### config.mk
export PLATFORM = asap7
export DESIGN_NAME = turf_reg_arbiter
export DESIGN_NICKNAME = d
export VERILOG_FILES = /design/src/rtl/turf_reg_arbiter.sv
export SDC_FILE = /design/constraint.sdc
export NUM_CORES = 1
export LEC_CHECK = 0
export CORE_MARGIN = 1
export CORE_UTILIZATION = 40
export CORNER = TC
export DETAILED_ROUTE_END_ITERATION = 12
export DONT_BUFFER_PORTS = 1
export GPL_ROUTABILITY_DRIVEN = 0
export PLACE_DENSITY = 0.58
export SETUP_SLACK_MARGIN = 40.0
export SYNTH_ARGS = -nofsm -noshare
export SYNTH_HDL_FRONTEND = slang
export SYNTH_SLANG_ARGS = --single-unit
### constraint.sdc
# times in ps, capacitances in fF
create_clock -name clk_i -period 400 [get_ports clk_i]
set_input_delay 80 -clock clk_i [delete_from_list [all_inputs] [get_ports clk_i]]
set_output_delay 80 -clock clk_i [all_outputs]
set_load 3 [all_outputs]
### src/rtl/turf_reg_arbiter.sv
`default_nettype none
// ============================================================================
//  Module      : turf_reg_arbiter
//  Description : Round-robin arbiter that shares the single TURF register
//                interface master (wr/rd/addr/bank/dat/ack) between NREQ
//                requesters. It latches the winning command for the whole
//                transaction, routes ack and read data back to the winner,
//                and aborts with an error flag if the TURF side never acks.
//  Revision    : 1.0 - initial release
// ============================================================================
module turf_reg_arbiter #(
    parameter int          NREQ     = 2,
    parameter int          TIMEOUT  = 255,
    parameter logic [31:0] ERR_DATA = 32'hDEADBEEF
) (
    input  logic                 clk_i,
    input  logic                 rst_i,
    input  logic [NREQ-1:0]      req_wr_i,
    input  logic [NREQ-1:0]      req_rd_i,
    input  logic [6*NREQ-1:0]    req_addr_i,
    input  logic [2*NREQ-1:0]    req_bank_i,
    input  logic [32*NREQ-1:0]   req_dat_i,
    output logic [31:0]          req_dat_o,
    output logic [NREQ-1:0]      req_ack_o,
    output logic [NREQ-1:0]      req_err_o,
    output logic                 if_wr_o,
    output logic                 if_rd_o,
    output logic [5:0]           if_addr_o,
    output logic [1:0]           if_bank_o,
    output logic [31:0]          if_dat_o,
    input  logic [31:0]          if_dat_i,
    input  logic                 if_ack_i,
    output logic                 busy_o,
    output logic [1:0]           grant_o
);

    localparam logic [1:0]  S_IDLE  = 2'd0;
    localparam logic [1:0]  S_ISSUE = 2'd1;
    localparam logic [1:0]  S_WAIT  = 2'd2;
    localparam logic [1:0]  S_DONE  = 2'd3;

    // Last WAIT count value before the transaction is declared dead.
    localparam logic [15:0] c_cnt_last = 16'(TIMEOUT - 1);

    // Registered state and outputs
    logic [1:0]  r_state;
    logic [1:0]  r_ptr;
    logic [1:0]  r_grant;
    logic        r_is_wr;
    logic [15:0] r_cnt;
    logic        r_if_wr;
    logic        r_if_rd;
    logic [5:0]  r_if_addr;
    logic [1:0]  r_if_bank;
    logic [31:0] r_if_dat;
    logic [31:0] r_req_dat;
    logic [NREQ-1:0] r_req_ack;
    logic [NREQ-1:0] r_req_err;

    // Requester fields widened to four slots so a 2-bit index is always legal
    logic [3:0]  w_req4;
    logic [3:0]  w_wr4;
    logic [5:0]  w_addr_a [4];
    logic [1:0]  w_bank_a [4];
    logic [31:0] w_dat_a  [4];

    logic        w_any;
    logic [1:0]  w_sel;
    logic [2:0]  w_sum;
    logic [1:0]  w_next_ptr;
    logic [3:0]  w_grant_1h;

    // Unpack the flat per-requester buses; a write strobe wins over read.
    always_comb begin
        for (int k = 0; k < 4; k++) begin
            w_req4[k]   = 1'b0;
            w_wr4[k]    = 1'b0;
            w_addr_a[k] = 6'd0;
            w_bank_a[k] = 2'd0;
            w_dat_a[k]  = 32'd0;
        end
        for (int k = 0; k < NREQ; k++) begin
            w_req4[k]   = req_wr_i[k] | req_rd_i[k];
            w_wr4[k]    = req_wr_i[k];
            w_addr_a[k] = req_addr_i[6*k +: 6];
            w_bank_a[k] = req_bank_i[2*k +: 2];
            w_dat_a[k]  = req_dat_i[32*k +: 32];
        end
    end

    // Round-robin pick: first active requester at or above the pointer.
    always_comb begin
        w_any = 1'b0;
        w_sel = 2'd0;
        w_sum = 3'd0;
        for (int i = 0; i < NREQ; i++) begin
            w_sum = {1'b0, r_ptr} + 3'(i);
            if (w_sum >= 3'(NREQ)) begin
                w_sum = w_sum - 3'(NREQ);
            end
            if (!w_any && w_req4[w_sum[1:0]]) begin
                w_any = 1'b1;
                w_sel = w_sum[1:0];
            end
        end
    end

    // Pointer advance past the winner and one-hot of the current grant.
    always_comb begin
        w_next_ptr = (w_sel == 2'(NREQ - 1)) ? 2'd0 : w_sel + 2'd1;
        w_grant_1h = 4'b0001 << r_grant;
    end

    // Transaction FSM with all outputs registered.
    always_ff @(posedge clk_i) begin
        if (rst_i) begin
            r_state   <= S_IDLE;
            r_ptr     <= 2'd0;
            r_grant   <= 2'd0;
            r_is_wr   <= 1'b0;
            r_cnt     <= 16'd0;
            r_if_wr   <= 1'b0;
            r_if_rd   <= 1'b0;
            r_if_addr <= 6'd0;
            r_if_bank <= 2'd0;
            r_if_dat  <= 32'd0;
            r_req_dat <= 32'd0;
            r_req_ack <= '0;
            r_req_err <= '0;
        end else begin
            // Completion flags are single-cycle pulses.
            r_req_ack <= '0;
            r_req_err <= '0;
            case (r_state)
                S_IDLE: begin
                    if (w_any) begin
                        r_grant   <= w_sel;
                        r_ptr     <= w_next_ptr;
                        r_is_wr   <= w_wr4[w_sel];
                        r_if_addr <= w_addr_a[w_sel];
                        r_if_bank <= w_bank_a[w_sel];
                        r_if_dat  <= w_dat_a[w_sel];
                        r_state   <= S_ISSUE;
                    end
                end
                S_ISSUE: begin
                    r_if_wr <= r_is_wr;
                    r_if_rd <= ~r_is_wr;
                    r_cnt   <= 16'd0;
                    r_state <= S_WAIT;
                end
                S_WAIT: begin
                    if (if_ack_i) begin
                        r_if_wr   <= 1'b0;
                        r_if_rd   <= 1'b0;
                        r_req_dat <= r_is_wr ? 32'd0 : if_dat_i;
                        r_req_ack <= w_grant_1h[NREQ-1:0];
                        r_state   <= S_DONE;
                    end else if (r_cnt == c_cnt_last) begin
                        r_if_wr   <= 1'b0;
                        r_if_rd   <= 1'b0;
                        r_req_dat <= r_is_wr ? 32'd0 : ERR_DATA;
                        r_req_ack <= w_grant_1h[NREQ-1:0];
                        r_req_err <= w_grant_1h[NREQ-1:0];
                        r_state   <= S_DONE;
                    end else begin
                        r_cnt <= r_cnt + 16'd1;
                    end
                end
                S_DONE: begin
                    // Hold here while a (possibly late) ack is still high.
                    if (!if_ack_i) begin
                        r_state <= S_IDLE;
                    end
                end
                default: begin
                    r_state <= S_IDLE;
                end
            endcase
        end
    end

    assign req_dat_o = r_req_dat;
    assign req_ack_o = r_req_ack;
    assign req_err_o = r_req_err;
    assign if_wr_o   = r_if_wr;
    assign if_rd_o   = r_if_rd;
    assign if_addr_o = r_if_addr;
    assign if_bank_o = r_if_bank;
    assign if_dat_o  = r_if_dat;
    assign busy_o    = (r_state != S_IDLE);
    assign grant_o   = r_grant;

endmodule
`default_nettype wire

==> results.sh, run 1 <==
export IMPL_status="finished clean"
export IMPL_synthCells=589
export IMPL_cts_sinks=99
export IMPL_timing_final_crit_share_pct=81.97
export IMPL_clk_pin_slew_ps=30
export IMPL_top_usage_layer="M2"
export IMPL_tightest_slew_ps=171.3
export IMPL_gr_total_overflow=0
export IMPL_drtIter0Drc=116
export IMPL_syn_nets=708
export IMPL_dr_wl_m4_um=211
export IMPL_ios=200
export IMPL_synth_cell_types=30
export IMPL_ctsLongestPathBuffers=2
export IMPL_power_frac_seq_pct=49.9
export IMPL_synth_warnings=1
export IMPL_fp_dieH_um=15.43
export IMPL_core_area_um2=177.2
export IMPL_grt_pass1_vias=4586
export IMPL_postCtsHoldBufs=0
export IMPL_setup_tns_final_ps=0
export IMPL_viasPerCell=7.332
export IMPL_grt_first_pass_wirelength_um=2351
export IMPL_vias=4876
export IMPL_cp_arrival_ps=380
export IMPL_cp_max_fo=13
export IMPL_hold_viol_final=0
export IMPL_syn_area_um2=72.14
export IMPL_reg2reg_depth=6
export IMPL_cts_root_buf="BUFx4"
export IMPL_crit_path_start="r_state[0]"
export IMPL_wl_m2_um=621
export IMPL_port_buffers=0
export IMPL_max_freq_mhz=3050
export IMPL_die_area_um2=238.1
export IMPL_htreeDepth=3
export IMPL_std_cell_rows=49
export IMPL_path_cells="INVx1 -> OR3x1 -> AO21x1 -> BUFx3 -> OR4x1 -> OAI21x1"
export IMPL_drtPass1Iterations=2
export IMPL_fin_skew_ps=4.836
export IMPL_area_growth_syn_to_layout_pct=3.011
export IMPL_start_util_pct=40.72
export IMPL_min_path_type="input pin to register"
export IMPL_antennaDiodeCount=0
export IMPL_synth_seq_area_share_pct=40.02
export IMPL_m2_usage_pct=17.20
export IMPL_period_minus_slack_ps=327.9
export IMPL_cp_slowest_cell="DFFHQNx1"
export IMPL_cp_slowest_stage_delay_ps=79
export IMPL_rsz0062_at_grt="false"
export IMPL_clkPwrFrac_pct=27.0
export IMPL_cts_buffers=9
export IMPL_criticalPathCategory="register to register"
export IMPL_cp_end_kind="register"
export IMPL_fillers=897
export IMPL_drive_gt1_share_pct=27.69
export IMPL_gr_usage_all_layers_pct=7.586
export IMPL_cts_tree="built"
export IMPL_clk_latency_ps=66
export IMPL_die_x_um=15.43
export IMPL_fin_area_um2=74.31
export IMPL_routed_wl_m3_um=627
export IMPL_ant_nets=0
export IMPL_layout_nets=681
export IMPL_power_density_nw_per_um2=9167
export IMPL_dp_hpwl_um=1125
export IMPL_drv_cap=0
export IMPL_reg2reg_setup_slack_ps=72
export IMPL_regArea_um2=28.87
export IMPL_timing_rr_start="r_state[0]"
export IMPL_p_comb_share_pct=23.1
export IMPL_grt_max_degree=48
export IMPL_use_m3_pct=12.83
export IMPL_place_area_um2=72.36
export IMPL_vdd_drop_max_mv=2.483
export IMPL_multi_input_area_um2=35.56
export IMPL_ctsResizeCount=0
export IMPL_p_switching_w=0.0002014
export IMPL_ys_ff_latch=99
export IMPL_postCtsSetupBuffers=0
export IMPL_syn_area_per_cell_um2=0.1225
export IMPL_drt_wl_total_um=1536
export IMPL_r2r_end="r_cnt[7]"
export IMPL_wl_per_cell_um=2.310
export IMPL_maxSlewViolCount=0
export IMPL_crit_path_start_kind="register"
export IMPL_p_int_w=0.0004797
export IMPL_slew_headroom_pct=46.48
export IMPL_switching_share_pct=29.57
export IMPL_power_leakage_nw=64.15
export IMPL_drc=0
export IMPL_crit_end="r_cnt[7]"
export IMPL_m4_usage_pct=4.989
export IMPL_crit_required_ps=452
export IMPL_setup_viol=0
==> worst max-delay path, delay by kind of cell (launching register included) <==
kind / cells / cell delay, ps
DFF: 1 / 79
AOI/OAI and AO/OA: 2 / 71
and+or+nand+nor: 2 / 79
buffers and inverters: 2 / 82
==> power by group through the flow <==
stage                     Sequential (W)  Combinational, W  Clock [W]
after global routing            0.000341          0.000166   0.000196
after global placement          0.000353          0.000158          0
final                           0.000340          0.000158   0.000184
after CTS                       0.000340          0.000159   0.000187
after detailed placement        0.000353          0.000159          0
after floorplan                 0.000350          0.000155          0
==> cells in the final DEF, fill, tap and decap left out, types with 5 or more instances in the layout <==
| master | n |
|---|---|
| NAND2x1 | 6 |
| AO22x1 | 40 |
| BUFx3 | 6 |
| AO21x1 | 37 |
| DFFHQNx1 | 99 |
| OR3x1 | 8 |
| AND2x2 | 50 |
| BUFx4 | 9 |
| OR2x2 | 6 |
| AND3x1 | 12 |
| OA21x2 | 69 |
| OAI21x1 | 13 |
| NOR2x1 | 39 |
| INVx1 | 95 |
| AO32x1 | 5 |
| AND4x1 | 33 |
| OR4x1 | 8 |
==> cell families (layout without fill, tap and decap cells) <==
| group | Yosys count | after routing | synth area share, % |
|---|---|---|---|
| AOI/OAI and AO/OA | 175 | 175 | 26.72 |
| and+or+nand+nor | 170 | 170 | 22.13 |
| buffers and inverters | 142 | 120 | 10.63 |
| DFF | 99 | 99 | 40.02 |
| xor gates and xnor gates | 2 | 2 | 0.4446 |
| other | 1 | 1 | 0.06063 |
==> metal layers <==
metal | vias to the layer above | share of wire (%)
M3 | 385 | 41
M7 | - | 0
M5 | 0 | 4.9
M1 | 1925 | -
M4 | 84 | 14
M2 | 2482 | 40
M6 | 0 | 0
==> final cells by class <==
cell class / instances / share of cell area, %
multi-input combinational: 347 / 47.85
sequential: 99 / 38.85
inverter: 96 / 5.670
tap: 98 / 3.845
clock buffer: 14 / 2.394
timing repair buffer: 8 / 1.099
clock inverter: 2 / 0.2354
tie: 1 / 0.05886
==> worst min-delay path by stage <==
stage / startpoint / to / slack (ps) / cells after the start
after global routing: rst_i / r_cnt[14] / 18 / 1
after global placement: r_cnt[7] / r_cnt[7] / 55 / 1
after CTS: rst_i / r_cnt[14] / 7 / 1
after floorplan: r_cnt[7] / r_cnt[7] / 53 / 1
after detailed placement: r_cnt[7] / r_cnt[7] / 57 / 1
final: rst_i / r_cnt[14] / 25 / 1
==> cell usage after synthesis <==
library cell  number  area, µm²
AND2x2            50      4.374
AND3x1            12      1.050
AND4x1            33      3.368
AND5x2             1     0.2916
AO211x2            1     0.2333
AO21x1            37      3.237
AO21x2             1     0.1021
AO221x1            1     0.1458
AO22x1            40      5.249
AO32x1             5     0.5832
AOI211x1           3     0.5249
AOI21x1            3     0.3499
AOI22x1            2     0.2916
BUFx2             42      3.062
BUFx3              3     0.2624
BUFx6f             1     0.1458
DFFHQNx1          99      28.87
INVx1             96      4.199
NAND2x1            6     0.5249
NOR2x1            39      3.412
NOR3x1             2     0.3208
OA21x2            69      7.042
OAI21x1           13      1.516
OR2x2              6     0.5249
OR3x1              8     0.6998
OR4x1              8     0.8165
OR4x2              2     0.2333
OR5x1              3     0.3499
TIELOx1            1    0.04374
XOR2x2             2     0.3208
==> state kept, by name (all words and copies together) (netlist names), 2 cells and up <==
signal     count
if_addr_o      6
if_dat_o      32
r_state        2
req_ack_o      2
r_cnt         16
if_bank_o      2
req_err_o      2
req_dat_o     32
==> per-stage QoR <==
step	total power (W)	worst slack, ps	util [%]	std cells	hold WS [ps]
CTS	0.0006859	70.80	41.94	665	6.829
detailed placement	0.0005116	75.05	40.84	649	56.77
global route	0.0007033	63.49	41.94	665	18.13
floorplan	0.0005053	106.7	-	589	53.16
finish	0.0006812	72.13	41.94	665	24.60
global placement	0.0005104	76.96	40.84	649	54.91
Power figures use the tool's default switching activity.
==> run 2, diff against run 1 <==
PLACE_DENSITY = 0.6   (was 0.58)
clock period = 290 ps   (was 400 ps; I/O delays follow)
==> run 2 against run 1 <==
  * Sequential share of layout area is 5.1 points lower
  * Routed wire length up 15%
  * Global-route usage is 0.76 points higher
  * The run now ends with hold timing unresolved
  * Die area is the same
  * Cell count rose by 12%
  * Final area grew 15%
  * Largest cell class unchanged
  * Critical path type unchanged
==> results.sh, run 2 (synthesis results as in run 1) <==
export IMPL_ios=200
export IMPL_die_area_um2=238.1
export IMPL_power_leakage_nw=83.76
export IMPL_vdd_drop_max_mv=3.538
export IMPL_cts_sinks=99
export IMPL_drv_cap=0
export IMPL_cp_slowest_cell="OR4x2"
export IMPL_htreeDepth=3
export IMPL_max_freq_mhz=3570
export IMPL_min_path_type="input pin to register"
export IMPL_path_cells="OR4x2 -> NOR3x2 -> BUFx3 -> AO21x2 -> BUFx6f -> BUFx6f -> AND3x1 -> AOI211x1"
export IMPL_setup_viol=0
export IMPL_viasPerCell=7.220
export IMPL_start_util_pct=40.72
export IMPL_cp_arrival_ps=341
export IMPL_final_cell_mix="DFFHQNx1, INVx1, OA21x2, BUFx3, AND2x2"
export IMPL_drtPass1Iterations=3
export IMPL_drtIter0Drc=111
export IMPL_core_area_um2=177.2
export IMPL_cp_slowest_stage_delay_ps=59
export IMPL_antennaDiodeCount=0
export IMPL_drt_wl_total_um=1769
export IMPL_vias=5386
export IMPL_cp_max_fo=8
export IMPL_use_m3_pct=14.86
export IMPL_power_density_nw_per_um2=12430
export IMPL_fp_dieH_um=15.43
export IMPL_cts_root_buf="BUFx4"
export IMPL_layout_commonest_cell="DFFHQNx1"
export IMPL_dp_hpwl_um=1131
export IMPL_wl_per_cell_um=2.371
export IMPL_m4_usage_pct=4.728
export IMPL_grt_max_degree=53
export IMPL_gr_total_overflow=0
export IMPL_drc=0
export IMPL_hold_viol_final=1
export IMPL_setup_tns_final_ps=0
export IMPL_multi_input_area_um2=37.85
export IMPL_layout_nets=762
export IMPL_maxSlewViolCount=0
export IMPL_ant_nets=0
export IMPL_cp_end_kind="register"
export IMPL_regArea_um2=28.90
export IMPL_critPathBufInv=3
export IMPL_crit_required_ps=351
export IMPL_cts_buffers=9
export IMPL_final_core_util_pct=48.35
export IMPL_drive_gt1_share_pct=41.20
export IMPL_die_x_um=15.43
export IMPL_place_area_um2=74.68
export IMPL_reg2reg_setup_slack_ps=10
export IMPL_crit_path_frequent_cell="BUFx6f"
export IMPL_period_minus_slack_ps=280.1
export IMPL_grt_first_pass_wirelength_um=2584
export IMPL_clk_latency_ps=68
export IMPL_fin_skew_ps=6.483
export IMPL_cts_tree="built"
export IMPL_std_cell_rows=49
export IMPL_area_growth_syn_to_layout_pct=18.73
export IMPL_port_buffers=0
export IMPL_fin_area_um2=85.66
export IMPL_timing_final_crit_share_pct=96.60
export IMPL_top_usage_layer="M2"
export IMPL_crit_path_start_kind="register"
export IMPL_rsz0062_at_grt="true"
export IMPL_violations="hold timing"
export IMPL_m2_usage_pct=18.21
export IMPL_status="finished with violations"
export IMPL_ctsLongestPathBuffers=2
export IMPL_tightest_slew_ps=90.65
export IMPL_grt_pass1_vias=5126
export IMPL_slew_headroom_pct=71.67
export IMPL_criticalPathCategory="register to register"
export IMPL_fillers=884
export IMPL_whs_ps=-6.184
export IMPL_gr_usage_all_layers_pct=8.346
export IMPL_clk_pin_slew_ps=34
export IMPL_critical_path_top_delay_family="simple AND/OR/NAND/NOR gates"
run 2: per-layer routing:
layer  wire (µm)  vias up
M1             -     2093
M2           648     2782
M3           786      425
M4           248       86
M5            86        0
M6             0        0
M7             0        -
run 2: report_power, final:
part	internal [W]	leakage (nW)	switching, W
clock network	0.000142	3.19	0.000150
registers	0.000453	22.1	0.0000145
logic	0.000147	58.5	0.000158
run 2: path summary, 6_finish.rpt:
| check | cells after the start | end | start |
|---|---|---|---|
| worst min-delay path | 1 | r_cnt[14] | rst_i |
| worst min register to register | 1 | req_ack_o[0] | grant_o[0] |
| worst max register to register | 8 | r_cnt[11] | r_cnt[2] |
| worst max-delay path | 8 | r_cnt[11] | r_cnt[2] |
run 2: layout make-up:
type	count	share of cell area [%]
repair buffers	82	10.77
multi-input cells	354	44.19
tie cells	1	0.05106
inverters	96	4.936
well taps	98	3.336
clock inverters	3	0.6809
flip-flops and latches	99	33.74
clock buffers	13	2.298
run 2: timing repair:
item                                   CTS  global route
endpoints found under the hold margin   18             7
cloned                                   8             8
setup endpoints to repair               90            88
gates resized for setup                 23            54
setup buffers                           21            11
pin swaps                               13            63
hold buffers                            12             2
run 2: through the flow:
| stage | total power [W] | std cells | setup WS (ps) |
|---|---|---|---|
| 4_1_cts | 0.001025 | 725 | 15.82 |
| 2_1_floorplan | 0.0007028 | 589 | 5.134 |
| 5_1_grt | 0.001094 | 746 | 6.832 |
| 3_3_place_gp | 0.0007125 | 668 | 5.622 |
| 3_5_place_dp | 0.0007140 | 668 | 2.678 |
| 6_report | 0.001065 | 746 | 9.870 |
==> run 3, diff against run 2 <==
CTS_BUF_LIST = BUFx16f_ASAP7_75t_R   (was unset)
==> run 3 against run 2 <==
  * The flow now finishes without violations
  * Critical path depth down 3
  * Register-to-register slack better by 3 ps
  * Flip-flop and latch count unchanged
  * Count of clock-buffer cells in the layout down 3
  * Sequential power up 1%
  * First-iteration DRC count down 4.5%
  * Final area up 0.39%
  * Clock skew about the same
  * Non-clock buffer count down 11
  * Critical path type unchanged
  * Largest cell class unchanged
==> results.sh, run 3 (synthesis results as in run 1) <==
export IMPL_antennaDiodeCount=0
export IMPL_cts_root_buf="BUFx16f"
export IMPL_clk_latency_ps=51
export IMPL_crit_path_frequent_cell="OR4x1"
export IMPL_regArea_um2=28.90
export IMPL_gr_usage_all_layers_pct=8.261
export IMPL_viasPerCell=7.381
export IMPL_drtIter0Drc=106
export IMPL_maxSlewViolCount=0
export IMPL_std_cell_rows=49
export IMPL_crit_required_ps=324
export IMPL_worst_slack_ps=12.69
export IMPL_cp_max_fo=4
export IMPL_drive_gt1_share_pct=40.82
export IMPL_grt_pass1_vias=5115
export IMPL_postCtsHoldBufs=0
export IMPL_layout_commonest_cell="DFFHQNx1"
export IMPL_drc=0
export IMPL_timing_rr_start="r_cnt[3]"
export IMPL_whs_ps=7.802
export IMPL_drtPass1Iterations=3
export IMPL_multi_input_area_um2=37.44
export IMPL_critPathBufInv=0
export IMPL_max_freq_mhz=3606
export IMPL_drt_wl_total_um=1743
export IMPL_hold_viol_final=0
export IMPL_start_util_pct=40.72
export IMPL_whs_endpoint="r_cnt[14]"
export IMPL_cts_sinks=99
export IMPL_setup_viol=0
export IMPL_criticalPathCategory="register to register"
export IMPL_tightest_slew_ps=114.1
export IMPL_area_growth_syn_to_layout_pct=19.20
export IMPL_cp_slowest_stage_delay_ps=59
export IMPL_final_cell_mix="DFFHQNx1, INVx1, OA21x2, AND2x2, NOR2x1"
export IMPL_cts_tree="built"
export IMPL_rsz0062_at_grt="true"
export IMPL_hold_path_startpoint="rst_i"
export IMPL_grt_first_pass_wirelength_um=2560
export IMPL_cp_end_kind="register"
export IMPL_period_minus_slack_ps=277.3
export IMPL_cp_slowest_cell="OR4x2"
export IMPL_htreeDepth=3
export IMPL_fp_dieH_um=15.43
export IMPL_crit_path_start_kind="register"
export IMPL_cp_arrival_ps=311
export IMPL_fillers=855
export IMPL_critical_path_top_delay_family="simple AND/OR/NAND/NOR gates"
export IMPL_fin_skew_ps=6.458
export IMPL_power_leakage_nw=85.09
export IMPL_vias=5425
export IMPL_path_depth=5
export IMPL_status="finished clean"
export IMPL_ios=200
export IMPL_path_cells="OR4x2 -> OR4x1 -> OR5x1 -> OR4x1 -> NAND2x1"
export IMPL_drv_cap=0
export IMPL_port_buffers=0
export IMPL_gr_total_overflow=0
export IMPL_power_density_nw_per_um2=13890
export IMPL_vdd_drop_max_mv=4.064
export IMPL_whs_path_depth=1
export IMPL_ctsLongestPathBuffers=2
export IMPL_layout_nets=751
export IMPL_reg2reg_setup_slack_ps=13
export IMPL_cts_buffers=9
export IMPL_dp_slack_ps=2.678
export IMPL_reg2reg_depth=5
export IMPL_wl_per_cell_um=2.371
export IMPL_min_path_type="input pin to register"
export IMPL_core_area_um2=177.2
export IMPL_fin_total_pwr_w=0.001195
export IMPL_ant_nets=0
export IMPL_grt_max_degree=53
export IMPL_dp_hpwl_um=1131
export IMPL_clk_pin_slew_ps=17
export IMPL_die_area_um2=238.1
export IMPL_slew_headroom_pct=64.34
export IMPL_timing_final_crit_share_pct=95.63
export IMPL_setup_tns_final_ps=0
export IMPL_die_x_um=15.43
export IMPL_r2r_end="r_cnt[15]"
## run 3: worst register-to-register path, stage delays in order (launching register included)
cell	delay, ps
DFFHQNx1	54
OR4x2	59
OR4x1	47
OR5x1	51
OR4x1	38
NAND2x1	12
## run 3: per-layer routing
| layer | global-route usage (%) | vias to the layer above | wire, µm |
|---|---|---|---|
| M3 | 14.95 | 428 | 766 |
| M7 | 0 | - | 0 |
| M2 | 17.68 | 2839 | 647 |
| M1 | - | 2071 | - |
| M4 | 4.695 | 87 | 244 |
| M6 | 0 | 0 | 0 |
| M5 | 3.440 | 0 | 85 |
## run 3: how the worst max path moves through the flow
| stage | endpoint | slack [ps] | startpoint |
|---|---|---|---|
| floorplan | r_cnt[15] | 5 | r_cnt[3] |
| global route | req_dat_o[26] | 7 | r_cnt[3] |
| detailed placement | if_dat_o[10] | 3 | r_state[1] |
| finish | r_cnt[15] | 13 | r_cnt[3] |
| CTS | r_cnt[13] | 17 | r_cnt[3] |
| global placement | if_dat_o[13] | 6 | r_state[1] |
## run 3: metrics by stage
step / area, µm² / std cells / utilization (%)
5_1_grt: 85.99 / 735 / 48.54
3_3_place_gp: 74.68 / 668 / 42.15
4_1_cts: 82.77 / 716 / 46.72
6_report: 85.99 / 735 / 48.54
2_1_floorplan: 72.81 / 589 / -
3_5_place_dp: 74.68 / 668 / 42.15
## run 3: area by class of cell
type	instances	area share [%]
tap	98	3.323
sequential	99	33.60
tie	1	0.05086
clock buffer	10	3.730
multi-input combinational	354	43.54
clock inverter	6	0.8817
inverter	96	4.917
timing repair buffer	71	9.953
## run 3: timing repair
item                                    in CTS  in global routing
endpoints found under the setup margin      89                 87
gates cloned                                 8                  8
gates resized for setup                     23                 46
pin swaps                                   29                 43
setup buffers                               24                 11
## run 3: power by group
group / switching (W) / total (W) / internal [W]
registers: 0.0000145 / 0.000474 / 0.000460
clock network: 0.000174 / 0.000421 / 0.000248
logic: 0.000155 / 0.000299 / 0.000144
total: 0.000343 / 0.00119 / 0.000851
